File: config.mk
export PLATFORM = ihp-sg13g2
export DESIGN_NAME = mem_bus_arbiter
export DESIGN_NICKNAME = d
export VERILOG_FILES = /design/src/rtl/mem_bus_arbiter.sv
export SDC_FILE = /design/constraint.sdc
export NUM_CORES = 1
export LEC_CHECK = 0
export ABC_AREA = 1
export BUFFER_PORTS_ARGS = -buffer_cell sg13g2_buf_2
export CAP_MARGIN = 20
export CORE_MARGIN = 22
export CORE_UTILIZATION = 52
export CTS_BUF_LIST = sg13g2_buf_16
export DETAILED_ROUTE_END_ITERATION = 10
export PLACE_DENSITY = 0.88
export SLEW_MARGIN = 20
export SYNTH_ARGS = -nofsm -noshare
export SYNTH_HDL_FRONTEND = slang
export SYNTH_SLANG_ARGS = --single-unit
File: constraint.sdc
create_clock -name ph1 -period 2.12 [get_ports ph1]
set_input_delay 0.212 -clock ph1 [delete_from_list [all_inputs] [get_ports ph1]]
set_output_delay 0.212 -clock ph1 [all_outputs]
set_load 0.01 [all_outputs]
File: src/rtl/mem_bus_arbiter.sv
// mem_bus_arbiter: one-winner-per-cycle arbiter between the 6502 core and a
// DMA/test-loader port in front of the single-port system memory.
// Bounds DMA starvation (MAX_WAIT) and DMA burst length (MAX_BURST), and drops
// writes at or above ROM_BASE.
// Optional grant/stall statistics are enabled with the macro MEM_ARB_STATS_EN.
module mem_bus_arbiter #(
    parameter int unsigned ADDR_W    = 16,
    parameter int unsigned DATA_W    = 8,
    parameter logic [ADDR_W-1:0] ROM_BASE = 16'hF000,
    parameter int unsigned MAX_WAIT  = 4,
    parameter int unsigned MAX_BURST = 8
) (
    input  logic              ph1,
    input  logic              reset,
    input  logic              cpu_req,
    input  logic              cpu_we,
    input  logic [ADDR_W-1:0] cpu_addr,
    input  logic [DATA_W-1:0] cpu_wdata,
    output logic              cpu_gnt,
    output logic              cpu_rvalid,
    output logic [DATA_W-1:0] cpu_rdata,
    input  logic              dma_req,
    input  logic              dma_we,
    input  logic [ADDR_W-1:0] dma_addr,
    input  logic [DATA_W-1:0] dma_wdata,
    input  logic              dma_lock,
    output logic              dma_gnt,
    output logic              dma_rvalid,
    output logic [DATA_W-1:0] dma_rdata,
    output logic [ADDR_W-1:0] mem_addr,
    output logic              mem_we,
    output logic [DATA_W-1:0] mem_wdata,
    input  logic [DATA_W-1:0] mem_rdata,
    output logic              wp_err,
    output logic [15:0]       stat_cpu,
    output logic [15:0]       stat_dma,
    output logic [15:0]       stat_stall
);

    localparam int unsigned WAIT_W  = 4;
    localparam int unsigned BURST_W = 8;
    localparam int unsigned STAT_W  = 16;

    typedef enum logic {FREE, LOCK} state_t;

    state_t               state_q, state_d;
    logic [WAIT_W-1:0]    starve_q, starve_d;
    logic [BURST_W-1:0]   burst_q, burst_d;
    logic                 cpu_win, dma_win, any_win;
    logic                 win_we;
    logic [ADDR_W-1:0]    win_addr;
    logic [DATA_W-1:0]    win_wdata;
    logic                 win_rom;
    logic [ADDR_W-1:0]    addr_hold_q;
    logic [DATA_W-1:0]    wdata_hold_q;

    // State, starvation and burst registers
    always_ff @(posedge ph1) begin
        if (reset) begin
            state_q  <= FREE;
            starve_q <= '0;
            burst_q  <= '0;
        end else begin
            state_q  <= state_d;
            starve_q <= starve_d;
            burst_q  <= burst_d;
        end
    end

    // Winner selection, next state, starvation/burst bookkeeping; grants gated by reset
    always_comb begin
        state_d  = state_q;
        starve_d = starve_q;
        burst_d  = burst_q;
        cpu_win  = 1'b0;
        dma_win  = 1'b0;
        if (!reset) begin
            case (state_q)
                FREE: begin
                    if (dma_req && (!cpu_req || starve_q == WAIT_W'(MAX_WAIT))) begin
                        dma_win = 1'b1;
                    end else if (cpu_req) begin
                        cpu_win = 1'b1;
                    end
                    if (dma_win && dma_lock && (MAX_BURST > 1)) begin
                        state_d = LOCK;
                        burst_d = BURST_W'(1);
                    end
                end
                LOCK: begin
                    dma_win = dma_req;
                    if (!dma_req || !dma_lock) begin
                        state_d = FREE;
                        burst_d = '0;
                    end else begin
                        burst_d = burst_q + BURST_W'(1);
                        if (burst_d == BURST_W'(MAX_BURST)) begin
                            state_d = FREE;
                            burst_d = '0;
                        end
                    end
                end
                default: state_d = FREE;
            endcase
            if (!dma_req || dma_win) begin
                starve_d = '0;
            end else if (cpu_win && starve_q != WAIT_W'(MAX_WAIT)) begin
                starve_d = starve_q + WAIT_W'(1);
            end
        end
    end

    assign cpu_gnt   = cpu_win;
    assign dma_gnt   = dma_win;
    assign any_win   = cpu_win | dma_win;
    assign win_we    = dma_win ? dma_we    : cpu_we;
    assign win_addr  = dma_win ? dma_addr  : cpu_addr;
    assign win_wdata = dma_win ? dma_wdata : cpu_wdata;
    assign win_rom   = (win_addr >= ROM_BASE);

    // Memory port follows the winner; idle cycles replay the last address/data with no write
    assign mem_addr  = any_win ? win_addr  : addr_hold_q;
    assign mem_wdata = any_win ? win_wdata : wdata_hold_q;
    assign mem_we    = any_win & win_we & ~win_rom;
    assign cpu_rdata = mem_rdata;
    assign dma_rdata = mem_rdata;

    // Held bus value, read-valid and write-protect pulses
    always_ff @(posedge ph1) begin
        if (reset) begin
            addr_hold_q  <= '0;
            wdata_hold_q <= '0;
            cpu_rvalid   <= 1'b0;
            dma_rvalid   <= 1'b0;
            wp_err       <= 1'b0;
        end else begin
            addr_hold_q  <= mem_addr;
            wdata_hold_q <= mem_wdata;
            cpu_rvalid   <= cpu_win & ~cpu_we;
            dma_rvalid   <= dma_win & ~dma_we;
            wp_err       <= any_win & win_we & win_rom;
        end
    end

`ifdef MEM_ARB_STATS_EN
    logic [STAT_W-1:0] stat_cpu_q, stat_dma_q, stat_stall_q;
    logic              stall;

    assign stall = (cpu_req & ~cpu_win) | (dma_req & ~dma_win);

    // Saturating grant and stall counters
    always_ff @(posedge ph1) begin
        if (reset) begin
            stat_cpu_q   <= '0;
            stat_dma_q   <= '0;
            stat_stall_q <= '0;
        end else begin
            if (cpu_win && stat_cpu_q != '1)   stat_cpu_q   <= stat_cpu_q + STAT_W'(1);
            if (dma_win && stat_dma_q != '1)   stat_dma_q   <= stat_dma_q + STAT_W'(1);
            if (stall && stat_stall_q != '1)   stat_stall_q <= stat_stall_q + STAT_W'(1);
        end
    end

    assign stat_cpu   = stat_cpu_q;
    assign stat_dma   = stat_dma_q;
    assign stat_stall = stat_stall_q;
`else
    assign stat_cpu   = '0;
    assign stat_dma   = '0;
    assign stat_stall = '0;
`endif

endmodule

File: ihp-sg13g2_excerpts/config.mk
# Some lines of ihp-sg13g2/config.mk
# A value set with ?= is a default, which the design's own settings replace.
export DONT_USE_CELLS += \
sg13g2_lgcp_1 \
sg13g2_sighold \
sg13g2_slgcp_1 \
sg13g2_dfrbp_2
export CORE_MARGIN ?= 17.5
export PLACE_DENSITY ?= 0.65
export MIN_ROUTING_LAYER    ?= Metal2
export MAX_ROUTING_LAYER    ?= Metal5
File: ihp-sg13g2_excerpts/tech.lef
# Some lines of ihp-sg13g2/lef/sg13g2_tech.lef
LAYER Metal2
  TYPE ROUTING ;
  DIRECTION VERTICAL ;
  PITCH 0.48 ;
  WIDTH 0.20 ;
END Metal2
LAYER Metal3
  TYPE ROUTING ;
  DIRECTION HORIZONTAL ;
  PITCH 0.42 ;
  WIDTH 0.20 ;
END Metal3
LAYER Metal4
  TYPE ROUTING ;
  DIRECTION VERTICAL ;
  PITCH 0.48 ;
  WIDTH 0.20 ;
END Metal4
LAYER Metal5
  TYPE ROUTING ;
  DIRECTION HORIZONTAL ;
  PITCH 0.42 ;
  WIDTH 0.20 ;
END Metal5
# Some lines of ihp-sg13g2/lef/sg13g2_stdcell.lef
SITE CoreSite
  CLASS CORE ;
  SIZE 0.48 BY 3.78 ;
END CoreSite
File: ihp-sg13g2_excerpts/setRC.tcl
# Some lines of ihp-sg13g2/setRC.tcl
# Resistance in kohm and capacitance in pF, per um of wire. Final timing uses extracted values instead.
set_layer_rc -layer Metal2 -resistance 2.53519E-03 -capacitance 1.69121E-04
set_layer_rc -layer Metal3 -resistance 1.54329E-03 -capacitance 1.82832E-04
set_layer_rc -layer Metal4 -resistance 6.31424E-04 -capacitance 1.66454E-04
set_layer_rc -layer Metal5 -resistance 6.84051E-04 -capacitance 8.57431E-05
set_wire_rc -signal -resistance 2.07259E-03 -capacitance 1.73072E-04
set_wire_rc -clock -resistance 2.48603E-03 -capacitance 1.44812E-04
File: ihp-sg13g2_excerpts/cells.lib
/* Parts of the Liberty data used for synthesis and timing (excerpt, values as in the source). It
   holds, for a selection of cell families, the type with the most total area after synthesis of run
   1. Some cells of the worst setup path after synthesis of run 1 are included. Delay tables are
   given for some arcs of that path, cut to the rows and columns near its slews and loads. The other
   tables are samples, cut to their first index points. Everything else is left out. */
/* ihp-sg13g2/lib/sg13g2_stdcell_typ_1p20V_25C.lib */
library (sg13g2_stdcell_typ_1p20V_25C) {
  delay_model : table_lookup;
  capacitive_load_unit (1,pf);
  leakage_power_unit : "1pW";
  time_unit : "1ns";
  voltage_unit : "1V";
  input_threshold_pct_fall : 50;
  input_threshold_pct_rise : 50;
  nom_temperature : 25;
  nom_voltage : 1.2;
  output_threshold_pct_fall : 50;
  output_threshold_pct_rise : 50;
  slew_lower_threshold_pct_fall : 20;
  slew_lower_threshold_pct_rise : 20;
  slew_upper_threshold_pct_fall : 80;
  slew_upper_threshold_pct_rise : 80;
  operating_conditions (sg13g2_stdcell_typ_1p20V_25C) {
    process : 1;
    temperature : 25;
    voltage : 1.2;
  }
  power_lut_template (POWER_7x7ds1) {
    variable_1 : input_transition_time;
    variable_2 : total_output_net_capacitance;
  }
  lu_table_template (TIMING_DELAY_7x7ds1) {
    variable_1 : input_net_transition;
    variable_2 : total_output_net_capacitance;
  }
  power_lut_template (passive_POWER_7x1ds1) {
    variable_1 : input_transition_time;
  }
  cell (sg13g2_a21oi_2) {
    area : 14.5152;
    cell_leakage_power : 228.946;
    pin (Y) {
      direction : "output";
      function : "!((A1*A2)+B1)";
    }
    pin (A1) {
      direction : "input";
      capacitance : 0.00581304;
      rise_capacitance : 0.00575811;
      fall_capacitance : 0.00586796;
    }
    pin (A2) {
      direction : "input";
      capacitance : 0.00608028;
      rise_capacitance : 0.00617136;
      fall_capacitance : 0.0059892;
    }
    pin (B1) {
      direction : "input";
      capacitance : 0.00564011;
      rise_capacitance : 0.00578165;
      fall_capacitance : 0.00549856;
    }
  }
  cell (sg13g2_buf_1) {
    area : 7.2576;
    cell_leakage_power : 110.317;
    pin (X) {
      direction : "output";
      function : "A";
      internal_power () {
        related_pin : "A";
        rise_power (POWER_7x7ds1) {
          index_1 ("0.0186, 0.0966");
          index_2 ("0.001, 0.0234, 0.039");
          values ( \
            "0.00571442, 0.00612442, 0.00611389", \
            "0.00544305, 0.00577911, 0.00585591" \
          );
        }
      }
    }
    pin (A) {
      direction : "input";
      capacitance : 0.00226339;
      rise_capacitance : 0.00229273;
      fall_capacitance : 0.00223405;
    }
  }
  cell (sg13g2_buf_8) {
    area : 23.5872;
    pin (X) {
      direction : "output";
      function : "A";
      timing () {
        related_pin : "A";
        timing_sense : positive_unate;
        timing_type : combinational;
        cell_fall (TIMING_DELAY_7x7ds1) {
          index_1 ("0.0186, 0.0966, 0.174");
          index_2 ("0.001, 0.1872");
          values ( \
            "0.0630408, 0.128584", \
            "0.100198, 0.166951", \
            "0.124937, 0.193854" \
          );
        }
      }
    }
    pin (A) {
      direction : "input";
      capacitance : 0.00856578;
      rise_capacitance : 0.00870885;
      fall_capacitance : 0.00842272;
    }
  }
  cell (sg13g2_dfrbpq_1) {
    area : 48.9888;
    cell_leakage_power : 510.516;
    pin (Q) {
      direction : "output";
      function : "IQ";
    }
    pin (CLK) {
      direction : "input";
      capacitance : 0.00276968;
      rise_capacitance : 0.00296935;
      fall_capacitance : 0.00253673;
      internal_power () {
        rise_power (passive_POWER_7x1ds1) {
          index_1 ("0.0186, 0.0966, 0.174");
          values ( \
            "0.0110468, 0.0106605, 0.0106869" \
          );
        }
      }
    }
    pin (D) {
      direction : "input";
      capacitance : 0.00141962;
      rise_capacitance : 0.00140953;
      fall_capacitance : 0.00142972;
    }
    pin (RESET_B) {
      direction : "input";
      capacitance : 0.00508666;
      rise_capacitance : 0.00509659;
      fall_capacitance : 0.00507838;
    }
    ff (IQ,IQN) {
      clear : "RESET_B'";
      clocked_on : "CLK";
      next_state : "D";
    }
  }
  cell (sg13g2_inv_4) {
    area : 10.8864;
    pin (Y) {
      direction : "output";
      function : "!(A)";
      timing () {
        related_pin : "A";
        timing_sense : negative_unate;
        timing_type : combinational;
        cell_rise (TIMING_DELAY_7x7ds1) {
          index_1 ("0.0186, 0.0966");
          index_2 ("0.001, 0.0936");
          values ( \
            "0.01671, 0.0844096", \
            "0.031066, 0.126824" \
          );
        }
      }
    }
    pin (A) {
      direction : "input";
      capacitance : 0.0112211;
      rise_capacitance : 0.0114223;
      fall_capacitance : 0.0110198;
    }
  }
  cell (sg13g2_nand2_1) {
    area : 7.2576;
    pin (Y) {
      direction : "output";
      function : "!(A*B)";
      timing () {
        related_pin : "A";
        timing_sense : negative_unate;
        timing_type : combinational;
        cell_fall (TIMING_DELAY_7x7ds1) {
          index_1 ("0.0186, 0.0966");
          index_2 ("0.001, 0.0234");
          values ( \
            "0.0301493, 0.124142", \
            "0.0529312, 0.165599" \
          );
        }
      }
    }
    pin (A) {
      direction : "input";
      capacitance : 0.00288593;
      rise_capacitance : 0.00292764;
      fall_capacitance : 0.00284422;
    }
    pin (B) {
      direction : "input";
      capacitance : 0.00297812;
      rise_capacitance : 0.00309603;
      fall_capacitance : 0.0028602;
    }
  }
  cell (sg13g2_nand2_2) {
    area : 10.8864;
    pin (Y) {
      direction : "output";
      function : "!(A*B)";
      timing () {
        related_pin : "B";
        timing_sense : negative_unate;
        timing_type : combinational;
        cell_fall (TIMING_DELAY_7x7ds1) {
          index_1 ("0.0186, 0.0966");
          index_2 ("0.001, 0.0468");
          values ( \
            "0.0335398, 0.133185", \
            "0.0573555, 0.170153" \
          );
        }
      }
    }
    pin (A) {
      direction : "input";
      capacitance : 0.00559162;
      rise_capacitance : 0.00568422;
      fall_capacitance : 0.00549903;
    }
    pin (B) {
      direction : "input";
      capacitance : 0.00571313;
      rise_capacitance : 0.00595231;
      fall_capacitance : 0.00547395;
    }
  }
  cell (sg13g2_nand2b_1) {
    area : 9.072;
    cell_leakage_power : 128.618;
    pin (Y) {
      direction : "output";
      function : "!(!A_N*B)";
      timing () {
        related_pin : "B";
        timing_sense : negative_unate;
        timing_type : combinational;
        cell_fall (TIMING_DELAY_7x7ds1) {
          index_1 ("0.0186, 0.0966");
          index_2 ("0.001, 0.0234, 0.039");
          values ( \
            "0.0378554, 0.132506, 0.196462", \
            "0.0611691, 0.167966, 0.232847" \
          );
        }
      }
    }
    pin (A_N) {
      direction : "input";
      capacitance : 0.00224218;
      rise_capacitance : 0.0022721;
      fall_capacitance : 0.00221226;
    }
    pin (B) {
      direction : "input";
      capacitance : 0.00302537;
      rise_capacitance : 0.00314371;
      fall_capacitance : 0.00290704;
    }
  }
  cell (sg13g2_nand3_1) {
    area : 9.072;
    pin (Y) {
      direction : "output";
      function : "!(A*B*C)";
      timing () {
        related_pin : "C";
        timing_sense : negative_unate;
        timing_type : combinational;
        cell_rise (TIMING_DELAY_7x7ds1) {
          index_1 ("0.0186, 0.0966");
          index_2 ("0.001, 0.0234");
          values ( \
            "0.0313866, 0.0958941", \
            "0.0617536, 0.139592" \
          );
        }
      }
    }
    pin (A) {
      direction : "input";
      capacitance : 0.00287977;
      rise_capacitance : 0.00291574;
      fall_capacitance : 0.0028438;
    }
    pin (B) {
      direction : "input";
      capacitance : 0.00300949;
      rise_capacitance : 0.00311491;
      fall_capacitance : 0.00290407;
    }
    pin (C) {
      direction : "input";
      capacitance : 0.00297917;
      rise_capacitance : 0.00310025;
      fall_capacitance : 0.00285809;
    }
  }
  cell (sg13g2_nor2b_2) {
    area : 12.7008;
    pin (Y) {
      direction : "output";
      function : "!(A+!B_N)";
      timing () {
        related_pin : "A";
        timing_sense : negative_unate;
        timing_type : combinational;
        cell_rise (TIMING_DELAY_7x7ds1) {
          index_1 ("0.0186, 0.0966, 0.174");
          index_2 ("0.001, 0.0468, 0.078");
          values ( \
            "0.0307219, 0.166918, 0.257092", \
            "0.0513053, 0.202243, 0.292557", \
            "0.0617032, 0.235822, 0.327424" \
          );
        }
      }
    }
    pin (A) {
      direction : "input";
      capacitance : 0.00567165;
      rise_capacitance : 0.00582798;
      fall_capacitance : 0.00551533;
    }
    pin (B_N) {
      direction : "input";
      capacitance : 0.00268047;
      rise_capacitance : 0.00272502;
      fall_capacitance : 0.00263592;
    }
  }
}
== Word level (Yosys, flattened, before mapping) ==
Cells that the tools add are included.
Cells by class
  magnitude comparators: 1
  multipliers: 0
  eq/ne operators: 4
  shift operators: 0
  muxes and demuxes: 24
  reductions and logical operators: 10
  add/subtract/negate cells: 2
  div/mod/pow operators: 0
  bitwise gates (word level): 10
Operators with widths (number)
  8-bit two-way mux: 5
  16-bit two-way mux: 2
  16-bit greater-or-equal comparator (second input constant): 1
  8-bit one-hot mux with 2 select lines: 1
  1-bit two-way mux: 14
  8-bit by 1-bit adder with 8-bit output (second input constant): 1
  8-bit by 4-bit == test with 1-bit output (second input constant): 1
  1-bit bitwise AND: 5
  4-bit by 1-bit adder with 4-bit output (second input constant): 1
  4-bit by 3-bit == test with 1-bit output (second input constant): 1
  4-bit by 3-bit inequality test with 1-bit output (second input constant): 1
  1-bit NOT: 4
  1-bit one-hot mux with 2 select lines: 2
  1-bit logical AND: 3
  1-bit zero test: 3
  1-bit logical OR: 3
  2-bit inequality test (second input constant): 1
  2-bit OR reduction: 1
  1-bit bitwise OR: 1
Word-level totals
  bits of input ports: 63
  output and inout bits: 94
  bits in registers: 40
  memory bits (writable): 0
  memories kept: 0
  latch bits: 0
  bits in read-only memories: 0

== Logic depth before layout (Yosys ltp) ==
Gate-level depths: netlist of run 1.
  depth after elaboration: 13
  gate-level depth with buffers: 11

== Worst setup path after synthesis of run 1 ==
OpenSTA, ideal clock, no wires.
  path type: in2out
  start point: input port reset
  end point: output port mem_addr[10]
  arrival time: 0.866 ns
  setup slack: 1.042 ns
  stages on the path: 9
  cells stage by stage: buf_8 nor2b_2 nand2_2 buf_8 inv_4 buf_4 nand2b_1 nand3_1 nand2_1
Between the ends
  cells in the longest elaborated chain, start to end: 3
  elaborated cells between the ends (all ways): 5
  classes of those cells: 4 x mux; 1 x bitwise
Ends and longest elaborated chain
  start: declaration: RTL line 14  | input logic reset,
  1-bit two-way mux *: RTL line 77  | if (!reset) begin
  net dma_gnt: RTL line 27  | output logic dma_gnt,
  16-bit two-way mux / 1-bit bitwise OR (equally long branches): RTL line 117, 115
  16-bit two-way mux *: RTL line 122  | assign mem_addr = any_win ? win_addr : addr_hold_q;
  end: declaration: RTL line 30  | output logic [ADDR_W-1:0] mem_addr,
Mark *: on every way through the listed nets, which the timed path passes. The rest lies on a longest branch.

== Worst setup path in the final report of run 1 ==
  start point: register starve_q[0]
  end point: output port mem_addr[1]
Between the ends
  cells in the longest elaborated chain, start to end: 11
  elaborated cells between the ends (all ways): 16
  classes of those cells: 1 x eq/ne; 12 x mux; 1 x bitwise; 2 x reduce/logical
Ends and longest elaborated chain
  start: declaration: RTL line 47  | logic [WAIT_W-1:0] starve_q, starve_d;
  start signal: assignment: RTL line 65  | starve_q <= starve_d;
  4-bit by 3-bit == test with 1-bit output *: RTL line 80  | if (dma_req && (!cpu_req || starve_q == WAIT_W'(MAX_WAIT))) begin
  1-bit logical OR *: RTL line 80
  1-bit logical AND *: RTL line 80
  1-bit two-way mux: RTL line 80
  1-bit two-way mux: RTL line 78  | case (state_q)
  1-bit two-way mux: RTL line 77
  1-bit one-hot mux with 2 select lines: RTL line 78
  1-bit two-way mux (2 in a row): RTL line 77
  16-bit two-way mux / 1-bit bitwise OR (equally long branches): RTL line 117, 115
  16-bit two-way mux *: RTL line 122
Mark *: on every way between the ends. The rest lies on a longest branch, timed or not. The select of a mux whose other input is x is not followed.

== Use of the excerpt's cells after synthesis of run 1 ==
Cells by type
  dfrbpq_1: number 40, total area 1959.6 sq um
  buf_1: number 64, total area 464.5 sq um
  nand2b_1: number 43, total area 390.1 sq um
  nand2_1: number 47, total area 341.1 sq um
  nand2_2: number 28, total area 304.8 sq um
  a21oi_2: number 20, total area 290.3 sq um
  nand3_1: number 26, total area 235.9 sq um
  buf_8: number 5, total area 117.9 sq um
  nor2b_2: number 1, total area 12.7 sq um
  inv_4: number 1, total area 10.9 sq um
  types not in the excerpt (22): number 85, total area 860.0 sq um
  total: number 360, total area 4987.7 sq um

== Slew, load and delay along the worst setup path after synthesis of run 1 ==
OpenSTA, ideal clock, no wires.
Start of the path
  path type: in2out
  arrival at the input port: 0.2120 ns
Arc by arc
  buf_8: pins A to X, transitions fall to fall, input slew 0.0000 ns, fanout 6, load 0.0186 pF, arc delay 0.0603 ns, output arrival 0.2723 ns
  nor2b_2: pins A to Y, transitions fall to rise, input slew 0.0220 ns, fanout 4, load 0.0153 pF, arc delay 0.0743 ns, output arrival 0.3466 ns
  nand2_2: pins B to Y, transitions rise to fall, input slew 0.0807 ns, fanout 2, load 0.0139 pF, arc delay 0.0835 ns, output arrival 0.4301 ns
  buf_8: pins A to X, transitions fall to fall, input slew 0.0583 ns, fanout 10, load 0.0388 pF, arc delay 0.0954 ns, output arrival 0.5255 ns
  inv_4: pins A to Y, transitions fall to rise, input slew 0.0312 ns, fanout 4, load 0.0187 pF, arc delay 0.0328 ns, output arrival 0.5584 ns
  buf_4: pins A to X, transitions rise to rise, input slew 0.0288 ns, fanout 10, load 0.0383 pF, arc delay 0.1068 ns, output arrival 0.6652 ns
  nand2b_1: pins B to Y, transitions rise to fall, input slew 0.0548 ns, fanout 1, load 0.0029 pF, arc delay 0.0570 ns, output arrival 0.7222 ns
  nand3_1: pins C to Y, transitions fall to rise, input slew 0.0354 ns, fanout 2, load 0.0087 pF, arc delay 0.0611 ns, output arrival 0.7832 ns
  nand2_1: pins A to Y, transitions rise to fall, input slew 0.0576 ns, fanout 1, load 0.0100 pF, arc delay 0.0831 ns, output arrival 0.8663 ns
At the end point
  arrival time: 0.8663 ns
  data required time: 1.9080 ns
  setup slack: 1.0417 ns

==> metrics.cfg, run 1 <==
[hold_path]
worstHoldPathCells=2
min_delay_worst_endpoint=cpu_rvalid$_SDFF_PP0_
hp-start=cpu_we
hold_path.class=input port to register

[timing]
worst_slew_pin_slew_ns=0.251
fin_ws_ns=0.392
maxClockFrequency_ghz=0.579
grt_setup_unrepaired=false
final_period_minus_worst_setup_slack_ns=1.73
timing.hold.ws_ns=0.192
final.period_utilization=0.815
final_layout_setup_total_negative_slack_ns=0
fanout_violations=0
timing.final.hold_violations=0
slew_viol_final=0
setup_viol=0
relSlewSlack=0.900
clock_skew_ns=0.00156

[logic_synthesis]
ys.warnings.count=1
synth-seq-cells=40
post_synth_num_cell_types=32
synthesis.instances=360
mappedNetlistArea_um2=4990
fraction_of_the_yosys_area_taken_by_sequential_cells=0.393
avgSynthCellArea_um2=13.9

[route]
wl_mm=10.7
routed-via-count=2297
drt_pass1_iterations=4
via_per_inst=4.80
avgRoutedWirePerCell_um=22.4
detail-route-antenna-nets=0
drc_errors=0
drt_iter0_drc=111

[setup_path]
worst-endpoint-required_ns=1.91
cp_data_arrival_time_ns=1.52
regToRegEndpoint=addr_hold_q[1]$_SDFF_PP0_
worst_stage_delay_on_the_critical_path_ns=0.23
critical_path.cell_chain=nor2_2 -> nand2_2 -> nand2_2 -> nand2_2 -> nand2_2 -> nand2_2 -> inv_8 -> buf_2 -> buf_1 -> nand2_1 -> nand2_1 -> buf_2
path_delay_family=simple AND/OR/NAND/NOR gates
crit-reg2reg-launch=starve_q[0]$_SDFFE_PP0P_
critical_path.startpoint_type=register
worstSetupPathType=register to primary output
worstPathMaxFanout=8
crit_slowest_cell=sg13g2_buf_1
timing.critical_path.from=starve_q[0]$_SDFFE_PP0P_
worst_setup_path_end_kind=primary output
slack_of_the_worst_reg_to_reg_path_ns=0.69
cp.buffers_inverters=4
reg2reg_depth=11
most_repeated_library_cell_on_the_critical_path=sg13g2_nand2_2

[clocking]
clock-sinks=40
root_buffer=sg13g2_buf_16
cts_htree_levels=3
ctsHoldBuffers=0
cts_max_path_buffers=2
tritoncts.num_buffers=9
cts_repair_resize_count=0
post-cts-setup-buffers=0
clk_latency_ns=0.16
cts.clk_slew.worst_paths_ns=0.02
cts_tree=built

[power_and_ir_drop]
p_per_area_nw_per_um2=356
leakage_nw=224
cell_internal_pwr_mw=1.79
share_comb_of_total_power=0.119
switching_share=0.181
clock_power_share=0.389
reg_power_frac=0.493
power.switching_mw=0.395
ir_drop_uv=4490

[finish]
filler_cells=493
num-nets-final=544
end_of_flow_core_utilization=0.668
area_growth_pct=23.2
layout-drive-gt1-share=0.315
layout.cells.most_common=sg13g2_buf_2
most-common-layout-cells=85 x sg13g2_buf_2, 48 x sg13g2_tielo, 47 x sg13g2_nand2_1
finalInstanceArea_um2=6150
n_antenna_cell=0

[global_route]
number_of_global_route_vias_before_repair=2365
grt_max_degree=9
global_route_wire_length_before_repair_mm=15.6
globalRouteOverflowTotal=0
global_routing_usage_summed_across_all_routing_layers=0.0706
initial_antenna_violation_count=0

[die]
start_util=0.542
core.rowCount=25
io_pins=157
horizontal_extent_of_the_die_um=142
core_area_um2=9210
n_tap_cell=0
die_outline_area_um2=20100
fp.dieH_um=142

[placed_design]
finalWeightedCongestion=0.587
pre_cts_setup_slack_ns=0.483
hpwl_mm=9.20
count_of_input_and_output_buffers=84
dpl_cell_area_um2=5740

[flow_run]
maxCapViolCount=0

[status]
run_status=complete, no violations

-- registers in the layout, indices dropped and copies added, names as in the netlist --
register,cells
addr_hold_q,16
burst_q,8
cpu_rvalid,1
dma_rvalid,1
starve_q,4
state_q,1
wdata_hold_q,8
wp_err,1
-- power groups by stage --
| stage | clock [mW] | sequential, mW | combinational, mW |
|---|---|---|---|
| floorplan | 0 | 1.08 | 0.207 |
| global placement | 0 | 1.08 | 0.250 |
| detailed placement | 0 | 1.08 | 0.255 |
| CTS | 0.864 | 1.08 | 0.256 |
| global route | 0.888 | 1.08 | 0.289 |
| finish | 0.850 | 1.08 | 0.259 |
-- layer usage --
metal	global-route usage	routed length [um]	vias up
Metal3	0.102	4320	52
Metal5	0	0	-
Metal4	0.00118	302	0
Metal2	0.190	6110	977
Metal1	-	-	1268
-- final cells by class --
cell class / instances / area (um^2) / area share
multi-input cells: 225 / 2150 / 0.349
flip-flops and latches: 40 / 1960 / 0.319
repair buffers: 101 / 887 / 0.144
tie cells: 88 / 639 / 0.104
clock buffers: 9 / 408 / 0.0664
inverters: 16 / 107 / 0.0174
-- metrics by stage --
| stage | instances | power (mW) |
|---|---|---|
| finish | 479 | 2.19 |
| global route | 479 | 2.26 |
| CTS | 479 | 2.20 |
| detailed placement | 470 | 1.34 |
| global placement | 470 | 1.33 |
| floorplan | 446 | 1.29 |
-- how the worst max path moves through the flow --
stage / end / depth (start not counted)
6_report: mem_addr[1] / 12
3_5_place_dp: mem_addr[1] / 12
4_1_cts: mem_addr[14] / 10
5_1_grt: mem_addr[1] / 13
2_1_floorplan: mem_addr[10] / 9
3_3_place_gp: mem_addr[1] / 12
-- worst reg2reg max path, delay by kind of cell, from the launching register on --
kind	cells	stage delay [ns]
and+or+nand+nor	7	0.60
buffers and inverters	3	0.42
DFF	1	0.19
AOI/OAI and AO/OA	1	0.09
-- Yosys cell counts, drive strengths merged --
master       number  share of area
xnor2             2         0.0058
a22oi             2         0.0044
nor2b             9          0.017
nand4             1         0.0022
nand3            26          0.047
dlygate4sd2       3         0.0087
nor2             16          0.025
inv              16          0.021
o21ai             4         0.0073
buf              74           0.14
nor4              1         0.0022
nand2b           43          0.078
tielo             1         0.0015
and2              1         0.0018
a21oi            34          0.084
nand2            75           0.13
xor2              1         0.0029
tiehi             1         0.0015
nor3              8          0.017
dfrbpq           40           0.39
nand3b            2         0.0051
-- logic make-up after synthesis --
group	share of synthesized area
other	0.00291
buffers and inverters	0.174
flip-flops	0.393
AO/OA/AOI/OAI	0.0953
XOR/XNOR	0.00873
AND/OR/NAND/NOR	0.326
Note: power is estimated with default switching activity, not from simulation.
==> run 2: changes to the inputs <==
--- a/config.mk
+++ b/config.mk
@@ -9,10 +9,10 @@
 export BUFFER_PORTS_ARGS = -buffer_cell sg13g2_buf_2
 export CAP_MARGIN = 20
 export CORE_MARGIN = 22
-export CORE_UTILIZATION = 52
+export CORE_UTILIZATION = 48
 export CTS_BUF_LIST = sg13g2_buf_16
 export DETAILED_ROUTE_END_ITERATION = 10
-export PLACE_DENSITY = 0.88
+export PLACE_DENSITY = 0.82
 export SLEW_MARGIN = 20
 export SYNTH_ARGS = -nofsm -noshare
 export SYNTH_HDL_FRONTEND = slang
==> constraint.sdc (replaced) <==
create_clock -name ph1 -period 1.6 [get_ports ph1]
set_input_delay 0.16 -clock ph1 [delete_from_list [all_inputs] [get_ports ph1]]
set_output_delay 0.16 -clock ph1 [all_outputs]
set_load 0.01 [all_outputs]
==> run 2 against run 1 <==
  * Combinational power increased by 43%
  * Utilization decreased by 3.9 points
  * Non-clock buffer count increased by 11
  * Highest routed layer is now Metal5
  * Largest power group unchanged
  * Total power increased by 34%
==> metrics.cfg, run 2 (synthesis results as in run 1) <==
[status]
run_status=complete, no violations

[setup_path]
worst_setup_path_end_kind=primary output
most_repeated_library_cell_on_the_critical_path=sg13g2_nand2_2
worst-endpoint-required_ns=1.44
slack_of_the_worst_reg_to_reg_path_ns=0.30
timing.critical_path.to=mem_we
crit_slowest_cell=sg13g2_o21ai_1
worstSetupPathType=register to primary output
regToRegEndpoint=wdata_hold_q[4]$_SDFF_PP0_
critical_path.cell_chain=inv_2 -> nor2_2 -> nand2_2 -> nand2_2 -> nand2_2 -> buf_2 -> o21ai_1 -> nand2_1 -> nor2b_1 -> nor2b_1 -> buf_2
worstPathMaxFanout=8
crit-reg2reg-launch=starve_q[2]$_SDFFE_PP0P_
reg2reg_depth=12
worst_stage_delay_on_the_critical_path_ns=0.19
cp_data_arrival_time_ns=1.34
critical_path.startpoint_type=register
timing.critical_path.from=starve_q[2]$_SDFFE_PP0P_

[placed_design]
finalWeightedCongestion=0.603
dpl_cell_area_um2=5750
count_of_input_and_output_buffers=84
hpwl_mm=9.38

[route]
drt_iter0_drc=140
avgRoutedWirePerCell_um=23.2
detail-route-antenna-nets=0
drt_pass1_iterations=4
via_per_inst=4.85
wl_mm=11.4
routed-via-count=2377
drc_errors=0

[clocking]
cts_max_path_buffers=2
cts_htree_levels=3
root_buffer=sg13g2_buf_16
cts.clk_slew.worst_paths_ns=0.02
tritoncts.num_buffers=9
cts_tree=built
clk_latency_ns=0.16
clock-sinks=40
ctsHoldBuffers=0

[global_route]
globalRouteOverflowTotal=0
number_of_global_route_vias_before_repair=2407
global_route_wire_length_before_repair_mm=16.5
initial_antenna_violation_count=0
grt_max_degree=9
global_routing_usage_summed_across_all_routing_layers=0.0710

[finish]
filler_cells=547
layout_top_registers=addr_hold_q x16, burst_q x8, wdata_hold_q x8
n_antenna_cell=0
most-common-layout-cells=90 x sg13g2_buf_2, 48 x sg13g2_tielo, 46 x sg13g2_nand2_1
largest-register=addr_hold_q
layout.cells.most_common=sg13g2_buf_2
num-nets-final=555
largest_register_ff_count=16
final-seq-area_um2=1960
area_growth_pct=26.0
layout-drive-gt1-share=0.329
multiInputGateArea_um2=2150
finalInstanceArea_um2=6290

[die]
core_area_um2=10000
core.rowCount=26
io_pins=157
fp.dieH_um=146
n_tap_cell=0
start_util=0.499
die_outline_area_um2=21300
horizontal_extent_of_the_die_um=146

[timing]
setup_viol=0
slew_viol_final=0
relSlewSlack=0.900
final.period_utilization=0.935
worst_slew_pin_slew_ns=0.250
clock_skew_ns=0.00475
final_period_minus_worst_setup_slack_ns=1.50
timing.hold.ws_ns=0.131
timing.final.hold_violations=0
grt_setup_unrepaired=true
fanout_violations=0
maxClockFrequency_ghz=0.668

[flow_run]
maxCapViolCount=0

[hold_path]
hold_path.class=input port to register
worstHoldPathCells=2
hp-start=cpu_we

[power_and_ir_drop]
finalPower_mw=2.93
ir_drop_uv=7890
leakage_nw=269
p_per_area_nw_per_um2=466

==> run 2: cell types whose count changed in the layout (fill, tap and decap cells not counted) <==
cell and delta:
sg13g2_nand2_1 -1, sg13g2_nand2_2 +1, sg13g2_buf_2 +5, sg13g2_buf_4 +2
sg13g2_buf_8 +2, sg13g2_buf_1 +2
==> run 2: report_power, final <==
group          internal, mW  switching (mW)
Sequential             1.41          0.0128
Clock                 0.815           0.315
Combinational         0.160           0.210
==> run 2: cell type report <==
| class | count | share of cell area |
|---|---|---|
| Clock buffer | 9 | 0.0649 |
| Inverter | 16 | 0.0170 |
| Multi-Input combinational cell | 225 | 0.342 |
| Sequential cell | 40 | 0.312 |
| Tie cell | 88 | 0.102 |
| Timing Repair Buffer | 112 | 0.163 |
==> run 2: how the worst min path moves through the flow <==
stage | end
after global routing | cpu_rvalid$_SDFF_PP0_
after global placement | starve_q[0]$_SDFFE_PP0P_
final | cpu_rvalid$_SDFF_PP0_
after CTS | cpu_rvalid$_SDFF_PP0_
after detailed placement | starve_q[0]$_SDFFE_PP0P_
after floorplan | cpu_rvalid$_SDFF_PP0_
==> run 2: through the flow <==
step | setup WS (ns) | util | TNS [ns] | instances
finish | 0.104 | 0.629 | 0 | 490
global route | -0.0251 | 0.629 | -0.0782 | 490
CTS | 0.0188 | 0.615 | 0 | 480
detailed placement | 0.197 | 0.575 | 0 | 471
global placement | 0.255 | 0.575 | 0 | 471
floorplan | 0.576 | - | 0 | 446
==> run 2: critical path: cells and delay by family, from the launching register on <==
kind	cells	cell delay, ns
buffers and inverters	3	0.29
flip-flops	1	0.18
AO/OA/AOI/OAI	1	0.19
AND/OR/NAND/NOR	7	0.52
==> run 2: routing by layer <==
layer,vias up,routed length (um),global-route usage
Metal3,78,4850,0.109
Metal5,-,7,0
Metal2,1011,6040,0.182
Metal4,2,460,0.00304
Metal1,1286,-,-
==> run 2: what timing repair did <==
item | in CTS | in global routing
resized for setup | 0 | 10
setup endpoints to repair | 0 | 24
setup buffers | 0 | 10
hold endpoints to repair | 0 | 0
